This design was run with a modified .lib file in place of the original IHP SG13G2 PDK's. Gate delays, capacitances and power were changed (see the excerpt below), so these are not the results of the original IHP SG13G2. The PDK's .lef, .gds and wire RC files are unchanged.

--- src/rtl/icache_pkg.sv ---
// icache_pkg
//   Shared types and helpers for the instruction fetch unit.
//   - fetch_state_t : fetch controller states (LOOKUP, FILL)
//   - NOP           : instruction presented while hit is low
//   - calc_off_w / calc_idx_w / calc_tag_w : address field widths derived
//     from the cache geometry (16-bit word addresses)
package icache_pkg;

    typedef enum logic [0:0] {
        LOOKUP = 1'b0,
        FILL   = 1'b1
    } fetch_state_t;

    localparam logic [15:0] NOP = 16'h0000;

    function automatic int calc_off_w(input int words_per_line);
        return $clog2(words_per_line);
    endfunction

    function automatic int calc_idx_w(input int num_lines);
        return $clog2(num_lines);
    endfunction

    function automatic int calc_tag_w(input int num_lines, input int words_per_line);
        return 16 - $clog2(num_lines) - $clog2(words_per_line);
    endfunction

endpackage

--- src/rtl/icache_line_array.sv ---
// icache_line_array
//   Valid / tag / data storage of the direct-mapped instruction cache.
//   Ports:
//     clk, rst_n   : clock, asynchronous active-low reset (clears valid bits only)
//     index        : line selected for both read and write
//     rd_offset    : word within the line for the combinational read
//     rd_valid, rd_tag, rd_data : combinational read results
//     word_wr_en, wr_offset, wr_data : synchronous single-word write
//     tag_wr_en, wr_tag : synchronous tag write, also sets the line valid
//     inval_en     : synchronous clear of the selected line's valid bit
//   The read port is combinational so that hit can be resolved in the same
//   cycle the PC is presented.
module icache_line_array
    import icache_pkg::*;
#(
    parameter int NUM_LINES      = 8,
    parameter int WORDS_PER_LINE = 4,
    localparam int OFF_W = calc_off_w(WORDS_PER_LINE),
    localparam int IDX_W = calc_idx_w(NUM_LINES),
    localparam int TAG_W = calc_tag_w(NUM_LINES, WORDS_PER_LINE)
)
(
    input  logic             clk,
    input  logic             rst_n,
    input  logic [IDX_W-1:0] index,
    input  logic [OFF_W-1:0] rd_offset,
    output logic             rd_valid,
    output logic [TAG_W-1:0] rd_tag,
    output logic [15:0]      rd_data,
    input  logic             word_wr_en,
    input  logic [OFF_W-1:0] wr_offset,
    input  logic [15:0]      wr_data,
    input  logic             tag_wr_en,
    input  logic [TAG_W-1:0] wr_tag,
    input  logic             inval_en
);

    logic [15:0]          data_mem [NUM_LINES*WORDS_PER_LINE];
    logic [TAG_W-1:0]     tag_mem  [NUM_LINES];
    logic [NUM_LINES-1:0] valid_reg;

    // Tag and data contents are meaningless until valid is set, so they
    // carry no reset.
    always_ff @(posedge clk) begin
        if (word_wr_en) begin
            data_mem[{index, wr_offset}] <= wr_data;
        end
        if (tag_wr_en) begin
            tag_mem[index] <= wr_tag;
        end
    end

    generate
        for (genvar gi = 0; gi < NUM_LINES; gi++) begin : g_valid
            always_ff @(posedge clk or negedge rst_n) begin
                if (!rst_n) begin
                    valid_reg[gi] <= 1'b0;
                end else if (index == IDX_W'(gi)) begin
                    if (tag_wr_en) begin
                        valid_reg[gi] <= 1'b1;
                    end else if (inval_en) begin
                        valid_reg[gi] <= 1'b0;
                    end
                end
            end
        end
    endgenerate

    assign rd_valid = valid_reg[index];
    assign rd_tag   = tag_mem[index];
    assign rd_data  = data_mem[{index, rd_offset}];

endmodule

--- src/rtl/icache_fetch_unit.sv ---
// icache_fetch_unit
//   Instruction-supply stage: PC register plus a direct-mapped instruction
//   cache refilled one word at a time from a slow instruction memory.
//   Ports:
//     clk, rst_n     : clock, asynchronous active-low reset
//     pc_src         : take-branch request (sampled only when hit=1)
//     branch_target  : branch target word address
//     instr_out      : fetched instruction, NOP when hit=0
//     hit            : instr_out valid; downstream pipeline advance enable
//     pc_plus1_out   : PC+1 (modulo 2^16)
//     mem_req, mem_addr : line-fill word request and its word address
//     mem_ack, mem_rdata: request accepted with data this cycle
module icache_fetch_unit
    import icache_pkg::*;
#(
    parameter int          NUM_LINES      = 8,
    parameter int          WORDS_PER_LINE = 4,
    parameter logic [15:0] RESET_PC       = 16'h0000
)
(
    input  logic        clk,
    input  logic        rst_n,
    input  logic        pc_src,
    input  logic [15:0] branch_target,
    output logic [15:0] instr_out,
    output logic        hit,
    output logic [15:0] pc_plus1_out,
    output logic        mem_req,
    output logic [15:0] mem_addr,
    input  logic        mem_ack,
    input  logic [15:0] mem_rdata
);

    localparam int OFF_W = calc_off_w(WORDS_PER_LINE);
    localparam int IDX_W = calc_idx_w(NUM_LINES);
    localparam int TAG_W = calc_tag_w(NUM_LINES, WORDS_PER_LINE);
    localparam logic [OFF_W-1:0] LAST_WORD = OFF_W'(WORDS_PER_LINE - 1);

    fetch_state_t     state_reg;
    logic [15:0]      pc_reg;
    logic [OFF_W-1:0] cnt_reg;

    logic [OFF_W-1:0] pc_offset;
    logic [IDX_W-1:0] pc_index;
    logic [TAG_W-1:0] pc_tag;

    logic             rd_valid;
    logic [TAG_W-1:0] rd_tag;
    logic [15:0]      rd_data;

    logic             lookup_hit;
    logic             fill_ack;
    logic             fill_last;
    logic             miss_start;

    assign pc_offset = pc_reg[OFF_W-1:0];
    assign pc_index  = pc_reg[OFF_W+IDX_W-1:OFF_W];
    assign pc_tag    = pc_reg[15:OFF_W+IDX_W];

    assign lookup_hit = (state_reg == LOOKUP) && rd_valid && (rd_tag == pc_tag);
    assign miss_start = (state_reg == LOOKUP) && !lookup_hit;
    assign fill_ack   = (state_reg == FILL) && mem_ack;
    assign fill_last  = fill_ack && (cnt_reg == LAST_WORD);

    icache_line_array #(
        .NUM_LINES      (NUM_LINES),
        .WORDS_PER_LINE (WORDS_PER_LINE)
    ) u_line_array (
        .clk        (clk),
        .rst_n      (rst_n),
        .index      (pc_index),
        .rd_offset  (pc_offset),
        .rd_valid   (rd_valid),
        .rd_tag     (rd_tag),
        .rd_data    (rd_data),
        .word_wr_en (fill_ack),
        .wr_offset  (cnt_reg),
        .wr_data    (mem_rdata),
        .tag_wr_en  (fill_last),
        .wr_tag     (pc_tag),
        .inval_en   (miss_start)
    );

    // PC is frozen for the whole refill; the line being filled is always the
    // one addressed by the current PC.
    always_ff @(posedge clk or negedge rst_n) begin
        if (!rst_n) begin
            state_reg <= LOOKUP;
            pc_reg    <= RESET_PC;
            cnt_reg   <= '0;
        end else begin
            case (state_reg)
                LOOKUP: begin
                    if (lookup_hit) begin
                        pc_reg <= pc_src ? branch_target : pc_reg + 16'd1;
                    end else begin
                        state_reg <= FILL;
                        cnt_reg   <= '0;
                    end
                end
                FILL: begin
                    if (mem_ack) begin
                        // Counter wraps to zero on the last word.
                        cnt_reg <= cnt_reg + 1'b1;
                        if (cnt_reg == LAST_WORD) begin
                            state_reg <= LOOKUP;
                        end
                    end
                end
                default: state_reg <= LOOKUP;
            endcase
        end
    end

    // mem_req is a straight decode of the state register, so it falls as
    // soon as rst_n asserts.
    assign mem_req      = (state_reg == FILL);
    assign mem_addr     = {pc_reg[15:OFF_W], cnt_reg};
    assign hit          = lookup_hit;
    assign instr_out    = lookup_hit ? rd_data : NOP;
    assign pc_plus1_out = pc_reg + 16'd1;

endmodule

--- config.mk ---
export PLATFORM = ihp-sg13g2
export DESIGN_NAME = icache_fetch_unit
export DESIGN_NICKNAME = d
export VERILOG_FILES = /design/src/rtl/icache_pkg.sv /design/src/rtl/icache_line_array.sv /design/src/rtl/icache_fetch_unit.sv
export SDC_FILE = /design/constraint.sdc
export NUM_CORES = 1
export LEC_CHECK = 0
export ABC_CLOCK_PERIOD_IN_PS = 2600
export BUFFER_PORTS_ARGS = -buffer_cell sg13g2_buf_2
export CORE_ASPECT_RATIO = 0.8
export CORE_MARGIN = 20
export CORE_UTILIZATION = 55
export DETAILED_ROUTE_END_ITERATION = 10
export HOLD_SLACK_MARGIN = 0.15
export LIB_FILES = /design/modified/sg13g2_stdcell_typ_1p20V_25C.lib
export PLACE_DENSITY_LB_ADDON = 0.25
export SYNTH_ARGS = -nofsm -noshare
export SYNTH_HDL_FRONTEND = slang
export SYNTH_HIERARCHICAL = 1
export SYNTH_SLANG_ARGS = --single-unit
--- constraint.sdc ---
create_clock -name clk -period 2.6 [get_ports clk]
set_input_delay 0.78 -clock clk [delete_from_list [all_inputs] [get_ports clk]]
set_output_delay 0.78 -clock clk [all_outputs]
set_load 0.01 [all_outputs]
--- ihp-sg13g2_excerpts/config.mk ---
# Some lines of ihp-sg13g2/config.mk
# A value set with ?= is a default, which the design's own settings replace.
export DONT_USE_CELLS += \
sg13g2_lgcp_1 \
sg13g2_sighold \
sg13g2_slgcp_1 \
sg13g2_dfrbp_2
export MIN_ROUTING_LAYER    ?= Metal2
export MAX_ROUTING_LAYER    ?= Metal5
--- ihp-sg13g2_excerpts/tech.lef ---
# Some lines of ihp-sg13g2/lef/sg13g2_tech.lef
LAYER Metal1
  TYPE ROUTING ;
  DIRECTION HORIZONTAL ;
  PITCH 0.42 ;
  WIDTH 0.16 ;
END Metal1
LAYER Metal2
  TYPE ROUTING ;
  DIRECTION VERTICAL ;
  PITCH 0.48 ;
  WIDTH 0.20 ;
END Metal2
LAYER Metal3
  TYPE ROUTING ;
  DIRECTION HORIZONTAL ;
  PITCH 0.42 ;
  WIDTH 0.20 ;
END Metal3
LAYER Metal4
  TYPE ROUTING ;
  DIRECTION VERTICAL ;
  PITCH 0.48 ;
  WIDTH 0.20 ;
END Metal4
LAYER Metal5
  TYPE ROUTING ;
  DIRECTION HORIZONTAL ;
  PITCH 0.42 ;
  WIDTH 0.20 ;
END Metal5
# Some lines of ihp-sg13g2/lef/sg13g2_stdcell.lef
SITE CoreSite
  CLASS CORE ;
  SIZE 0.48 BY 3.78 ;
END CoreSite
--- ihp-sg13g2_excerpts/setRC.tcl ---
# Some lines of ihp-sg13g2/setRC.tcl
# kohm/um and pF/um, for estimates until the routed wires are extracted.
set_layer_rc -layer Metal2 -resistance 2.53519E-03 -capacitance 1.69121E-04
set_layer_rc -layer Metal3 -resistance 1.54329E-03 -capacitance 1.82832E-04
set_layer_rc -layer Metal4 -resistance 6.31424E-04 -capacitance 1.66454E-04
set_layer_rc -layer Metal5 -resistance 6.84051E-04 -capacitance 8.57431E-05
set_wire_rc -signal -resistance 2.07259E-03 -capacitance 1.73072E-04
set_wire_rc -clock -resistance 2.48603E-03 -capacitance 1.44812E-04
--- ihp-sg13g2_excerpts/modified/cells.lib ---
/* modified .lib (not the original values) */
/* Excerpt of the modified library that the flow read. Cells: for some kinds of gate, the type with
   the most total area after synthesis of the first run. Some cells of the worst setup path after
   layout of the first run are included. Delay tables are given for some arcs of that path, cut to
   the rows and columns near its slews and loads. Of an arc's conditions, only those that set its
   delay on the path are kept. Further tables are examples, with their first few index points only.
   Everything else is left out. */
/* /design/modified/sg13g2_stdcell_typ_1p20V_25C.lib (modified) */
library (sg13g2_stdcell_typ_1p20V_25C) {
  delay_model : table_lookup;
  capacitive_load_unit (1,pf);
  leakage_power_unit : "1pW";
  time_unit : "1ns";
  voltage_unit : "1V";
  nom_voltage : 1.2;
  power_lut_template (POWER_7x7ds1) {
    variable_1 : input_transition_time;
    variable_2 : total_output_net_capacitance;
  }
  lu_table_template (TIMING_DELAY_7x7ds1) {
    variable_1 : input_net_transition;
    variable_2 : total_output_net_capacitance;
  }
  power_lut_template (passive_POWER_7x1ds1) {
    variable_1 : input_transition_time;
  }
  cell (sg13g2_a22oi_1) {
    area : 10.8486;
    cell_leakage_power : 173.581;
    pin (Y) {
      direction : "output";
      function : "!((A1*A2)+(B1*B2))";
      max_capacitance : 0.3;
      timing () {
        related_pin : "A1";
        timing_sense : negative_unate;
        timing_type : combinational;
        when : "(A2 * B1)";
        cell_fall (TIMING_DELAY_7x7ds1) {
          index_1 ("0.0966, 0.174");
          index_2 ("0.001, 0.0234");
          values ( \
            "0.066195, 0.158087", \
            "0.083926, 0.190634" \
          );
        }
      }
    }
    pin (A1) {
      direction : "input";
      capacitance : 0.00397262;
    }
    pin (A2) {
      direction : "input";
      capacitance : 0.00396248;
    }
    pin (B1) {
      direction : "input";
      capacitance : 0.00388847;
    }
    pin (B2) {
      direction : "input";
      capacitance : 0.0038597;
    }
  }
  cell (sg13g2_and2_1) {
    area : 9.072;
    cell_leakage_power : 217.424;
    pin (X) {
      direction : "output";
      function : "(A*B)";
      max_capacitance : 0.3;
    }
    pin (A) {
      direction : "input";
      capacitance : 0.00353416;
    }
    pin (B) {
      direction : "input";
      capacitance : 0.00352521;
    }
  }
  cell (sg13g2_and2_2) {
    area : 10.8864;
    pin (X) {
      direction : "output";
      function : "(A*B)";
      max_capacitance : 0.6;
      timing () {
        related_pin : "B";
        timing_sense : positive_unate;
        timing_type : combinational;
        cell_rise (TIMING_DELAY_7x7ds1) {
          index_1 ("0.0966, 0.174");
          index_2 ("0.001, 0.0468, 0.078");
          values ( \
            "0.139184, 0.230292, 0.281428", \
            "0.167745, 0.26089, 0.312083" \
          );
        }
      }
    }
    pin (A) {
      direction : "input";
      capacitance : 0.00352871;
    }
    pin (B) {
      direction : "input";
      capacitance : 0.00354898;
    }
  }
  cell (sg13g2_buf_1) {
    area : 7.2576;
    cell_leakage_power : 283.515;
    pin (X) {
      direction : "output";
      function : "A";
      max_capacitance : 0.3;
    }
    pin (A) {
      direction : "input";
      capacitance : 0.00294241;
    }
  }
  cell (sg13g2_buf_8) {
    area : 23.5872;
    pin (X) {
      direction : "output";
      function : "A";
      max_capacitance : 2.4;
      timing () {
        related_pin : "A";
        timing_sense : positive_unate;
        timing_type : combinational;
        cell_rise (TIMING_DELAY_7x7ds1) {
          index_1 ("0.0186, 0.0966, 0.174");
          index_2 ("0.001, 0.1872");
          values ( \
            "0.0508421, 0.117127", \
            "0.0852474, 0.152602", \
            "0.107631, 0.176773" \
          );
        }
      }
    }
    pin (A) {
      direction : "input";
      capacitance : 0.0111355;
    }
  }
  cell (sg13g2_dfrbpq_1) {
    area : 48.9888;
    cell_leakage_power : 1271.18;
    pin (Q) {
      direction : "output";
      function : "IQ";
      max_capacitance : 0.3;
    }
    pin (CLK) {
      direction : "input";
      capacitance : 0.00362828;
      internal_power () {
        rise_power (passive_POWER_7x1ds1) {
          index_1 ("0.0186, 0.0966");
          values ( \
            "0.00872697, 0.0084218" \
          );
        }
      }
    }
    pin (D) {
      direction : "input";
      capacitance : 0.0018597;
    }
    pin (RESET_B) {
      direction : "input";
      capacitance : 0.00666352;
    }
    ff (IQ,IQN) {
      clear : "RESET_B'";
      clocked_on : "CLK";
      next_state : "D";
    }
  }
  cell (sg13g2_dfrbpq_2) {
    area : 50.8032;
    pin (Q) {
      direction : "output";
      function : "IQ";
      max_capacitance : 0.6;
      timing () {
        related_pin : "CLK";
        timing_sense : non_unate;
        timing_type : rising_edge;
        cell_rise (TIMING_DELAY_7x7ds1) {
          index_1 ("0.0186, 0.0966, 0.174");
          index_2 ("0.001, 0.0468");
          values ( \
            "0.137333, 0.196181", \
            "0.168123, 0.226964", \
            "0.189186, 0.248014" \
          );
        }
      }
    }
    pin (CLK) {
      direction : "input";
      capacitance : 0.00364057;
    }
    pin (D) {
      direction : "input";
      capacitance : 0.0018645;
    }
    pin (RESET_B) {
      direction : "input";
      capacitance : 0.00672124;
    }
    ff (IQ,IQN) {
      clear : "RESET_B'";
      clocked_on : "CLK";
      next_state : "D";
    }
  }
  cell (sg13g2_inv_1) {
    area : 5.4432;
    cell_leakage_power : 85.6844;
    pin (Y) {
      direction : "output";
      function : "!(A)";
      max_capacitance : 0.3;
      timing () {
        related_pin : "A";
        timing_sense : negative_unate;
        timing_type : combinational;
        cell_rise (TIMING_DELAY_7x7ds1) {
          index_1 ("0.0186, 0.0966, 0.174");
          index_2 ("0.001, 0.0234");
          values ( \
            "0.0146009, 0.0602768", \
            "0.0282817, 0.0904391", \
            "0.0351161, 0.114331" \
          );
        }
      }
    }
    pin (A) {
      direction : "input";
      capacitance : 0.00344094;
    }
  }
  cell (sg13g2_mux2_1) {
    area : 18.144;
    cell_leakage_power : 591.214;
    pin (X) {
      direction : "output";
      function : "(!S*A0)+(S*A1)";
      max_capacitance : 0.3;
      timing () {
        related_pin : "A0";
        timing_sense : positive_unate;
        timing_type : combinational;
        cell_rise (TIMING_DELAY_7x7ds1) {
          index_1 ("0.0186, 0.0966, 0.174");
          index_2 ("0.001, 0.0234, 0.039");
          values ( \
            "0.0730967, 0.138437, 0.179507", \
            "0.105955, 0.171603, 0.212762", \
            "0.128315, 0.194789, 0.236081" \
          );
        }
      }
      internal_power () {
        related_pin : "S";
        rise_power (POWER_7x7ds1) {
          index_1 ("0.0186, 0.0966, 0.174");
          index_2 ("0.001, 0.0234, 0.039");
          values ( \
            "0.00825986, 0.00860621, 0.00863123", \
            "0.00817674, 0.00850552, 0.00855867", \
            "0.00814835, 0.0084127, 0.00846876" \
          );
        }
      }
    }
    pin (A0) {
      direction : "input";
      capacitance : 0.00275274;
    }
    pin (A1) {
      direction : "input";
      capacitance : 0.00285576;
    }
    pin (S) {
      direction : "input";
      capacitance : 0.00499981;
    }
  }
  cell (sg13g2_nand3_1) {
    area : 9.072;
    cell_leakage_power : 188.319;
    pin (Y) {
      direction : "output";
      function : "!(A*B*C)";
      max_capacitance : 0.3;
      internal_power () {
        related_pin : "C";
        rise_power (POWER_7x7ds1) {
          index_1 ("0.0186, 0.0966");
          index_2 ("0.001, 0.0234, 0.039");
          values ( \
            "0.00144359, 0.00145091, 0.00142659", \
            "0.00131327, 0.00138541, 0.00138186" \
          );
        }
      }
    }
    pin (A) {
      direction : "input";
      capacitance : 0.00290857;
    }
    pin (B) {
      direction : "input";
      capacitance : 0.00303958;
    }
    pin (C) {
      direction : "input";
      capacitance : 0.00300896;
    }
  }
  cell (sg13g2_nand4_1) {
    area : 10.8864;
    pin (Y) {
      direction : "output";
      function : "!(A*B*C*D)";
      max_capacitance : 0.3;
      timing () {
        related_pin : "D";
        timing_sense : negative_unate;
        timing_type : combinational;
        cell_fall (TIMING_DELAY_7x7ds1) {
          index_1 ("0.0186, 0.0966, 0.174");
          index_2 ("0.001, 0.0234, 0.039");
          values ( \
            "0.0572398, 0.180014, 0.264573", \
            "0.0750679, 0.20009, 0.284898", \
            "0.087285, 0.216271, 0.30145" \
          );
        }
      }
    }
    pin (A) {
      direction : "input";
      capacitance : 0.00289974;
    }
    pin (B) {
      direction : "input";
      capacitance : 0.00304044;
    }
    pin (C) {
      direction : "input";
      capacitance : 0.00305936;
    }
    pin (D) {
      direction : "input";
      capacitance : 0.00302933;
    }
  }
  cell (sg13g2_nor2_1) {
    area : 7.2576;
    cell_leakage_power : 141.799;
    pin (Y) {
      direction : "output";
      function : "!(A+B)";
      max_capacitance : 0.3;
    }
    pin (A) {
      direction : "input";
      capacitance : 0.0040137;
    }
    pin (B) {
      direction : "input";
      capacitance : 0.00385316;
    }
  }
  cell (sg13g2_nor3_2) {
    area : 16.3296;
    pin (Y) {
      direction : "output";
      function : "!(A+B+C)";
      max_capacitance : 0.6;
      timing () {
        related_pin : "B";
        timing_sense : negative_unate;
        timing_type : combinational;
        cell_rise (TIMING_DELAY_7x7ds1) {
          index_1 ("0.0186, 0.0966, 0.174");
          index_2 ("0.001, 0.0468, 0.078");
          values ( \
            "0.0465822, 0.193964, 0.292784", \
            "0.0642554, 0.214911, 0.314122", \
            "0.0747396, 0.233766, 0.333166" \
          );
        }
      }
    }
    pin (A) {
      direction : "input";
      capacitance : 0.00760279;
    }
    pin (B) {
      direction : "input";
      capacitance : 0.00759238;
    }
    pin (C) {
      direction : "input";
      capacitance : 0.00735484;
    }
  }
  cell (sg13g2_o21ai_1) {
    area : 9.072;
    cell_leakage_power : 187.427;
    pin (Y) {
      direction : "output";
      function : "!((A1+A2)*B1)";
      max_capacitance : 0.3;
      timing () {
        related_pin : "B1";
        timing_sense : negative_unate;
        timing_type : combinational;
        when : "(!A1 * A2)";
        cell_rise (TIMING_DELAY_7x7ds1) {
          index_1 ("0.0186, 0.0966");
          index_2 ("0.001, 0.0234");
          values ( \
            "0.0246386, 0.0976312", \
            "0.0469925, 0.138421" \
          );
        }
      }
    }
    pin (A1) {
      direction : "input";
      capacitance : 0.00360756;
    }
    pin (A2) {
      direction : "input";
      capacitance : 0.00357444;
    }
    pin (B1) {
      direction : "input";
      capacitance : 0.0034343;
    }
  }
  cell (sg13g2_or4_1) {
    area : 14.5152;
    cell_leakage_power : 270.558;
    pin (X) {
      direction : "output";
      function : "(A+B+C+D)";
      max_capacitance : 0.3;
      timing () {
        related_pin : "A";
        timing_sense : positive_unate;
        timing_type : combinational;
        cell_rise (TIMING_DELAY_7x7ds1) {
          index_1 ("0.0186, 0.0966");
          index_2 ("0.001, 0.0234");
          values ( \
            "0.075656, 0.153654", \
            "0.123906, 0.201732" \
          );
        }
      }
    }
    pin (A) {
      direction : "input";
      capacitance : 0.00284664;
    }
    pin (B) {
      direction : "input";
      capacitance : 0.00274687;
    }
    pin (C) {
      direction : "input";
      capacitance : 0.00271083;
    }
    pin (D) {
      direction : "input";
      capacitance : 0.00262052;
    }
  }
  cell (sg13g2_tiehi) {
    area : 7.2576;
    cell_leakage_power : 122.519;
    pin (L_HI) {
      direction : "output";
      function : "1";
    }
  }
  cell (sg13g2_xnor2_1) {
    area : 14.5152;
    cell_leakage_power : 393.429;
    pin (Y) {
      direction : "output";
      function : "!(A^B)";
      max_capacitance : 0.3;
      timing () {
        related_pin : "B";
        timing_sense : positive_unate;
        timing_type : combinational;
        when : "A";
        cell_rise (TIMING_DELAY_7x7ds1) {
          index_1 ("0.0186, 0.0966");
          index_2 ("0.001, 0.0234");
          values ( \
            "0.0449275, 0.0890314", \
            "0.0662185, 0.111317" \
          );
        }
      }
    }
    pin (A) {
      direction : "input";
      capacitance : 0.00579044;
    }
    pin (B) {
      direction : "input";
      capacitance : 0.00524096;
    }
  }
}
The following results are with the modified .lib, not the original.
## After elaboration in Yosys (flattened, before gate mapping)

Memory sizes are Yosys's and may differ from the RTL's.
Cells that the tools add are included.

| word-level totals | value |
|---|---|
| register bits | 27 |
| RAM bits | 600 |
| input port bits | 36 |
| output and inout port bits | 50 |
| memories kept | 2 |

| operators by class | value |
|---|---|
| add/sub/neg operators | 2 |
| $lt $le $gt $ge | 1 |
| equal/unequal tests | 11 |
| multiplexer cells | 17 |
| bitwise gates (word level) | 1 |
| reductions and logical operators | 18 |

Memories:

| name | depth | bits a word | rd ports | clocked after memory_dff | write ports | RTL line | source |
|---|---|---|---|---|---|---|---|
| u_line_array.data_mem | 32 | 16 | 1 | 0 | 1 | icache_line_array.sv:38 | `logic [15:0] data_mem [NUM_LINES*WORDS_PER_LINE];` |
| u_line_array.tag_mem | 8 | 11 | 1 | 0 | 1 | icache_line_array.sv:39 | `logic [TAG_W-1:0] tag_mem [NUM_LINES];` |

Operator list:

| kind | number |
|---|---|
| $mux W16 | 2 |
| $reduce_and A2 Y1 | 10 |
| $add A16 B1 Y16 const B | 1 |
| $eq A3 B3 Y1 const B | 4 |
| $eq A11 B11 Y1 | 1 |
| $mux W1 | 10 |
| $eq A3 B2 Y1 const B | 2 |
| $logic_and A1 B1 Y1 | 5 |
| $lt A3 B4 Y1 const B | 1 |
| $mux W2 | 2 |
| $ne A2 B2 Y1 const B | 2 |
| $pmux W2 S2 | 1 |
| $bmux W1 S3 | 1 |
| $eq A3 B1 Y1 const B | 1 |
| $logic_not A3 Y1 | 1 |
| $add A2 B1 Y2 const B | 1 |
| $eq A2 B2 Y1 const B | 1 |
| $pmux W1 S2 | 1 |
| $reduce_bool A2 Y1 | 1 |
| $logic_not A1 Y1 | 1 |
| $not A1 Y1 | 1 |

## Longest topological paths before layout

Gate-level depths: netlist of the first run.

| depth | value |
|---|---|
| word-level depth | 8 |
| mapped depth | 17 |
| gate-level depth less buffers | 11 |

## Cells and area by module

Netlist of the first run, hierarchy kept.

Modules (own cells, without submodules):

| module | times used | cells an instance | area each (µm²) | seq. area each (µm²) |
|---|---|---|---|---|
| icache_line_array | 1 | 2234 | 53387.9 | 29785.2 |
| icache_fetch_unit | 1 | 211 | 2810.1 | 930.8 |

## Least setup slack after synthesis of the first run

No wires, ideal clock.

| path | value |
|---|---|
| kind | flip-flop to output port |
| from | register pc_reg[2] |
| to | output instr_out[12] |
| arrival | 1592 ps |
| required time | 1820 ps |
| path slack | 228 ps |
| stages on the path, launching flop included | 14 |
| path buffers | 6 |
| cell sequence | dfrbpq_1 buf_8 buf_8 buf_8 buf_2 mux2_1 a221oi_1 o21ai_1 xnor2_1 nand4_1 nor3_1 buf_1 buf_1 and2_1 |

| between the ends | value |
|---|---|
| elaborated cells on any way between the ends | 8 |
| classes of those cells | eq/ne: 1; mux: 3; reduce/logical: 2; memory: 2 |

RTL lines:

| item | RTL line | source |
|---|---|---|
| start: declaration | icache_fetch_unit.sv:40 | `logic [15:0] pc_reg;` |
| start signal: assignment | icache_fetch_unit.sv:95 | `pc_reg <= pc_src ? branch_target : pc_reg + 16'd1;` |
| $mem_v2 Z8 W11 | - |  |
| named net rd_tag[7] | icache_fetch_unit.sv:48 | `logic [TAG_W-1:0] rd_tag;` |
| $eq A11 B11 Y1 | icache_fetch_unit.sv:60 | `assign lookup_hit = (state_reg == LOOKUP) && rd_valid && (rd_tag == pc_tag);` |
| $logic_and A1 B1 Y1 | icache_fetch_unit.sv:60 |  |
| $mux W16 | icache_fetch_unit.sv:120 | `assign instr_out = lookup_hit ? rd_data : NOP;` |
| end: declaration | icache_fetch_unit.sv:25 | `output logic [15:0] instr_out,` |

The timed path passes the listed nets, and every way through them passes these cells. The select of a mux whose other input is x is not followed.

## Final worst setup path of the first run

| path | value |
|---|---|
| from | register pc_reg[4] |
| to | output instr_out[0] |

Same word-level chain as after synthesis.

## The excerpt's cells in the synthesized netlist of the first run

Instances and area:

| cell type | number | area of all instances (µm²) |
|---|---|---|
| dfrbpq_1 | 627 | 30716.0 |
| mux2_1 | 875 | 15876.0 |
| nand3_1 | 231 | 2095.6 |
| buf_1 | 125 | 907.2 |
| nand4_1 | 75 | 816.5 |
| buf_8 | 30 | 707.6 |
| xnor2_1 | 26 | 377.4 |
| a22oi_1 | 33 | 358.0 |
| nor2_1 | 44 | 319.3 |
| o21ai_1 | 35 | 317.5 |
| and2_1 | 30 | 272.2 |
| or4_1 | 16 | 232.2 |
| inv_1 | 18 | 98.0 |
| and2_2 | 3 | 32.7 |
| nor3_2 | 1 | 16.3 |
| tiehi | 1 | 7.3 |
| other types (22) | 275 | 3048.2 |
| all cells | 2445 | 56198.0 |

## Worst setup path after layout of the first run, arc by arc

With extracted wires. A load is pins plus wire; the timer also models wire resistance, so a delay can differ from the table's value at that load.

| start of the path | value |
|---|---|
| kind | flip-flop to output port |
| launch clock arrival | 0.3266 ns |

Arc by arc:

| cell type | arc | edges | wire delay to the input (ns) | slew at the input (ns) | load capacitance (pF) | cell delay (ns) | arrival at the output (ns) |
|---|---|---|---|---|---|---|---|
| dfrbpq_2 | CLK->Q | rise->rise | 0.0000 | 0.0250 | 0.0415 | 0.1916 | 0.5182 |
| nor2b_2 | B_N->Y | rise->rise | 0.0005 | 0.0772 | 0.0445 | 0.1693 | 0.6881 |
| and2_2 | B->X | rise->rise | 0.0006 | 0.1432 | 0.0401 | 0.2348 | 0.9234 |
| a22oi_1 | A1->Y | rise->fall | 0.0008 | 0.1136 | 0.0078 | 0.0990 | 1.0232 |
| o21ai_1 | B1->Y | fall->rise | 0.0001 | 0.0714 | 0.0065 | 0.0608 | 1.0841 |
| xnor2_1 | B->Y | rise->rise | 0.0000 | 0.0962 | 0.0042 | 0.0726 | 1.1568 |
| nand4_1 | D->Y | rise->fall | 0.0000 | 0.0510 | 0.0100 | 0.1145 | 1.2713 |
| nor3_2 | B->Y | fall->rise | 0.0002 | 0.0985 | 0.0286 | 0.1550 | 1.4265 |
| buf_2 | A->X | rise->rise | 0.0007 | 0.1520 | 0.0259 | 0.1362 | 1.5634 |
| buf_8 | A->X | rise->rise | 0.0010 | 0.0597 | 0.0426 | 0.0837 | 1.6480 |
| and2_1 | B->X | rise->rise | 0.0007 | 0.0317 | 0.0052 | 0.1030 | 1.7518 |
| buf_2 | A->X | rise->rise | 0.0000 | 0.0407 | 0.0129 | 0.0772 | 1.8291 |

| end of the path | value |
|---|---|
| arrival | 1.8292 ns |
| required time | 1.8200 ns |
| path slack | -0.0092 ns |

The following results are with the modified .lib, not the original.
==> flow_summary.json, run 1 <==
{
  "start_util_pct": 56.3,
  "wirelength_um": 117000,
  "fin_util_pct": 66.6,
  "ys_seq_area_share_pct": 54.7,
  "dp.cells": 3200,
  "drc": 0,
  "p_per_area_nw_per_um2": 422,
  "reg2reg_from": "pc_reg[4]$_DFFE_PN0P_",
  "ys.flop_type": "dfrbpq_1",
  "cp_top_family": "simple AND/OR/NAND/NOR gates",
  "final_common_cell": "mux2_1",
  "antenna_found_initial": 0,
  "gp_congestion": 0.513,
  "outcome": "complete, but fails checks",
  "clkTransAtPathRegs_ps": 20,
  "clk_latency_ps": 330,
  "synth-seq-cells": 627,
  "wl_metal3_um": 54800,
  "final_max_slew_viol_count": 0,
  "crit_path_top_delay_cell": "and2_2",
  "fmax_ghz": 0.383,
  "cp-start-kind": "register",
  "ant_nets": 0,
  "layoutNonFillerInstCount": 3322,
  "first_pass_iters": 5,
  "peakVddDrop_v": 0.00650,
  "die_area_um2": 130000,
  "cts_buffers": 96,
  "htree_levels": 4,
  "root_buffer": "buf_16",
  "wire_per_inst_um": 35.1,
  "hold_viol_final": 0,
  "rr_endpoint": "pc_reg[3]$_DFFE_PN0P_",
  "chipHeight_um": 326,
  "grt_pass1_vias": 22500,
  "grt_pass1_wl_um": 174000,
  "rr_worst_depth": 14,
  "leakage_nw": 5700,
  "largest_reg_flops": 512,
  "row_count": 74,
  "synth.avg_cell_area_um2": 23.0,
  "violations": "max-fanout violations, negative setup slack",
  "whs_endpoint": "u_line_array/valid_reg[4]$_DFFE_PN0P_",
  "finalCritPeriodShare_pct": 100,
  "r2r_slack_ps": 470,
  "critical_path_required_ps": 1820,
  "setup_violations": 4,
  "crit_type": "register to output port",
  "numPortBuffers": 85,
  "synth.yosys.warnings": 4,
  "drv_fanout": 1,
  "layout_common_cells": "mux2_1 (875), dfrbpq_1 (623), tiehi (600)",
  "hp-class": "register to register",
  "worst_pin_slew_ps": 587,
  "slew-limit-headroom_pct": 76.6,
  "critPathArrivalTime_ps": 1830,
  "path_buf_inv": 3,
  "cpMostUsedCell": "buf_2",
  "drive_above_1_share_pct": 10.8,
  "vias": 20600,
  "core_area_um2": 99900,
  "die_w_um": 397,
  "drt_iter0_drc": 1221,
  "cts_tree": "done",
  "skew_ps": 5.63,
  "cts_sinks": 627,
  "grtUsageTotal_pct": 11.5,
  "rsz0062_at_grt": "yes",
  "syn_area_um2": 56200,
  "setup_slack_ps": -9.24,
  "dp_hpwl_um": 88700,
  "netlist_instances": 2445,
  "finalCriticalPeriod_ps": 2610,
  "route.metal4.wl_um": 3830,
  "path_cells": "nor2b_2 > and2_2 > a22oi_1 > o21ai_1 > xnor2_1 > nand4_1 > nor3_2 > buf_2 > buf_8 > and2_1 > buf_2",
  "synth_cell_types": 38,
  "clock_path_buffers": 3,
  "critical-path-max-stage-delay_ps": 230,
  "crit_path_end_kind": "output port",
  "grt_max_degree": 17,
  "tap_cells": 0,
  "worstHoldPathCells": 2,
  "path_max_fanout": 6,
  "wl_metal2_um": 57900,
  "via_per_inst": 6.20,
  "hold_start": "u_line_array/valid_reg[4]$_DFFE_PN0P_",
  "grt_overflow": 0,
  "cap_violations": 0,
  "ioPinCount": 86,
  "diodes": 0,
  "area_growth_syn_to_layout_pct": 18.4,
  "nets": 3358
}
routing by layer:
layer | global-route usage [%] | share of wire, %
Metal3 | 19.9 | 47
Metal4 | 0.456 | 3.3
Metal2 | 26.4 | 50
Metal5 | 0 | 0.074
synth_stat cells (4+ instances only):
library cell | n | share of area [%]
a221oi_1 | 8 | 0.21
nand3_1 | 231 | 3.7
and2_1 | 30 | 0.48
xnor2_1 | 26 | 0.67
a21o_1 | 5 | 0.11
buf_8 | 30 | 1.3
dfrbpq_1 | 627 | 55
buf_1 | 125 | 1.6
o21ai_1 | 35 | 0.57
nand2_2 | 11 | 0.21
inv_1 | 18 | 0.17
a22oi_1 | 33 | 0.64
nor2_1 | 44 | 0.57
nor2b_1 | 7 | 0.11
buf_2 | 70 | 1.1
a21oi_1 | 13 | 0.21
nand2_1 | 48 | 0.62
mux2_1 | 875 | 28
nand4_1 | 75 | 1.5
nand2b_1 | 26 | 0.42
mux4_1 | 4 | 0.27
or4_1 | 16 | 0.41
buf_4 | 59 | 1.5
where the power goes:
group / switching, mW / internal [mW] / total, mW
logic: 3.16 / 2.88 / 6.04
registers: 0.777 / 12.4 / 13.2
clock network: 3.48 / 5.43 / 8.91
final cells by class:
cell class,instances,area [um^2]
fillers,4408,33300
flip-flops and latches,627,30700
multi-input cells,1513,22200
repair buffers,465,4680
clock buffers,98,4450
tie cells,600,4350
inverters,19,105
through the flow:
stage / instance area (um^2) / power [mW] / setup slack [ps] / setup TNS [ps] / hold WS (ps)
2_1_floorplan: 60500 / 17.1 / 228 / 0 / 222
3_3_place_gp: 61400 / 18.7 / 21.5 / 0 / 233
3_5_place_dp: 61400 / 18.9 / -50.7 / -547 / 238
4_1_cts: 66500 / 28.1 / -69.4 / -445 / 242
5_1_grt: 66600 / 29.1 / -124 / -1770 / 257
6_report: 66600 / 28.1 / -9.24 / -24.7 / 240
what timing repair did:
action | CTS | global route
hold buffers | 0 | 0
setup endpoints to repair | 20 | 17
pin swaps | 32 | 6
setup buffers | 23 | 1
hold endpoints to repair | 0 | 0
gates resized for setup | 92 | 2
worst max path at each step:
stage	from	end	slack, ps	cells past startpoint
after floorplan	pc_reg[2]$_DFFE_PN0P_	instr_out[12]	230	13
after global placement	pc_reg[3]$_DFFE_PN0P_	instr_out[9]	20	11
after detailed placement	pc_reg[3]$_DFFE_PN0P_	instr_out[0]	-50	10
after CTS	pc_reg[1]$_DFFE_PN0P_	instr_out[12]	-70	10
after global routing	pc_reg[4]$_DFFE_PN0P_	instr_out[5]	-120	11
final	pc_reg[4]$_DFFE_PN0P_	instr_out[0]	-9	11
worst register-to-register path: stages, from the launching register on:
cell	delay, ps
dfrbpq_2	190
nor2b_2	170
and2_2	240
a22oi_1	100
o21ai_1	60
xnor2_1	70
nand4_1	110
nor3_2	160
buf_2	140
buf_8	80
buf_8	60
buf_1	190
buf_1	210
a21oi_1	110
a21oi_1	120
logic make-up (layout without fill, tap and decap cells):
kind of cell    Yosys count  count (layout)  share of synthesized area (%)
mux                     879             879                           28.5
simple gates            511             511                           8.53
flops                   627             627                           54.7
other cells               1             600                         0.0129
compound gates           95              95                           1.76
buf+inv                 304             582                           5.80
xor+xnor                 28              28                          0.723
Note: power is estimated with default switching activity, not from simulation.
==> inputs of run 2 (changes only) <==
- CORE_MARGIN: 20 -> not set
- SKIP_CTS_REPAIR_TIMING: not set -> 1
The following results are with the modified .lib, not the original.
==> run 2 against run 1 <==
Net effect:
- non-clock buffer count shrank 1
- utilization shrank 1.4 points
- the run still ends with max-fanout violations, negative setup slack unresolved
- cell count hardly changed
==> flow_summary.json, run 2 (same netlist as run 1, synthesis figures left out) <==
{
  "drc": 0,
  "grt_max_degree": 17,
  "setup_slack_ps": -69.9,
  "cp-start-kind": "register",
  "fmax_ghz": 0.375,
  "critical-path-max-stage-delay_ps": 210,
  "hold_slack_ps": 244,
  "crit_path_end_kind": "output port",
  "skew_ps": 8.26,
  "violations": "max-fanout violations, negative setup slack",
  "p_per_area_nw_per_um2": 424,
  "root_buffer": "buf_16",
  "crit_type": "register to output port",
  "vias": 20600,
  "nets": 3357,
  "clock_path_buffers": 3,
  "leakage_nw": 5890,
  "slew-limit-headroom_pct": 79.4,
  "path_cells": "buf_8 > buf_8 > mux2_1 > a22oi_1 > o21ai_1 > a21o_1 > nor2b_1 > nand4_1 > nor3_2 > buf_2 > buf_8 > and2_1 > buf_2",
  "clkTransAtPathRegs_ps": 20,
  "cts_buffers": 96,
  "wire_per_inst_um": 34.5,
  "antenna_found_initial": 0,
  "finalCritPeriodShare_pct": 103,
  "path_buf_inv": 5,
  "tap_cells": 0,
  "wl_metal3_um": 54400,
  "ioPinCount": 86,
  "cp_top_family": "buffers and inverters",
  "drt_iter0_drc": 1149,
  "die_area_um2": 126000,
  "route.metal4.wl_um": 3420,
  "wirelength_um": 115000,
  "die_w_um": 392,
  "area_growth_syn_to_layout_pct": 17.6,
  "critical_path_required_ps": 1820,
  "grt_overflow": 0,
  "crit_path_top_delay_cell": "dfrbpq_2",
  "final_max_slew_viol_count": 0,
  "first_pass_iters": 4,
  "finalCriticalPeriod_ps": 2670,
  "chipHeight_um": 321,
  "largest_reg_flops": 512,
  "cts_sinks": 627,
  "core_area_um2": 101000,
  "fin_util_pct": 65.3,
  "hp-class": "register to register",
  "total_power_mw": 28.0,
  "drv_fanout": 1,
  "hold_viol_final": 0,
  "grt_pass1_vias": 22200,
  "gp_congestion": 0.460,
  "outcome": "complete, but fails checks",
  "dp_hpwl_um": 87400,
  "numPortBuffers": 85,
  "htree_levels": 4,
  "diodes": 0,
  "peakVddDrop_v": 0.0126,
  "start_util_pct": 55.5,
  "place_ws_ps": -3.29,
  "setup_violations": 16,
  "via_per_inst": 6.21,
  "drive_above_1_share_pct": 9.94,
  "grtUsageTotal_pct": 11.7,
  "worst_pin_slew_ps": 516,
  "grt_pass1_wl_um": 171000,
  "wl_metal2_um": 56800,
  "cap_violations": 0,
  "critPathArrivalTime_ps": 1890,
  "ant_nets": 0,
  "cts_tree": "done",
  "rsz0062_at_grt": "yes",
  "row_count": 75,
  "path_max_fanout": 7,
  "clk_latency_ps": 330,
  "final_common_cell": "mux2_1",
  "cpMostUsedCell": "buf_8",
  "layout_common_cells": "mux2_1 (875), dfrbpq_1 (624), tiehi (600)"
}
==> run 2: changes by cell type in the layout (fill, tap and decap cells not counted), sizes merged <==
cell / previous run / this run
buf: 563 / 562
==> run 2: worst reg2reg max path: stages, from the launching register on <==
cell and delay (ps):
dfrbpq_2 210, buf_8 110, buf_8 80, mux2_1 160, a22oi_1 80, o21ai_1 110, a21o_1 80, nor2b_1 80
nand4_1 90, nor3_2 170, buf_2 140, buf_2 100, buf_1 190, buf_1 200, buf_1 170, o21ai_1 70
a22oi_1 130
==> run 2: report_power, final <==
group	switching, mW	internal, mW
combinational	3.16	2.73
clock	3.47	5.43
sequential	0.800	12.4
total	7.43	20.5
==> run 2: cell type report <==
cell class                      instances  area [um^2]
Clock buffer                           98         4450
Fill cell                            4535        35200
Inverter                               19          105
Multi-Input combinational cell       1513        22200
Sequential cell                       627        30700
Tie cell                              600         4350
Timing Repair Buffer                  464         4190
==> run 2: layer usage <==
| layer | global-route usage [%] | part of all wire, % | vias up |
|---|---|---|---|
| Metal5 | 0 | 0.13 | - |
| Metal2 | 26.5 | 49 | 9705 |
| Metal3 | 20.4 | 47 | 533 |
| Metal4 | 0.245 | 3.0 | 9 |
| Metal1 | - | - | 10400 |
==> run 2: stage by stage <==
stage / cells / setup TNS [ps] / instance area [um^2]
after floorplan: 3044 / 0 / 60500
after global placement: 3210 / 0 / 61200
after detailed placement: 3210 / -7.15 / 61200
after CTS: 3308 / -6450 / 65600
after global routing: 3321 / -3040 / 66100
final: 3321 / -836 / 66100
==> run 2: worst paths after layout <==
check | startpoint | to | slack, ps | depth (start not counted)
max | pc_reg[2]$_DFFE_PN0P_ | instr_out[4] | -70 | 13
min | u_line_array/valid_reg[7]$_DFFE_PN0P_ | u_line_array/valid_reg[7]$_DFFE_PN0P_ | 240 | 2
max reg2reg | pc_reg[2]$_DFFE_PN0P_ | pc_reg[4]$_DFFE_PN0P_ | 310 | 16
min reg2reg | u_line_array/valid_reg[7]$_DFFE_PN0P_ | u_line_array/valid_reg[7]$_DFFE_PN0P_ | 240 | 2
max in group asynchronous | rst_n | u_line_array/valid_reg[1]$_DFFE_PN0P_ | 1590 | 2
min in group asynchronous | rst_n | pc_reg[7]$_DFFE_PN0P_ | 700 | 1
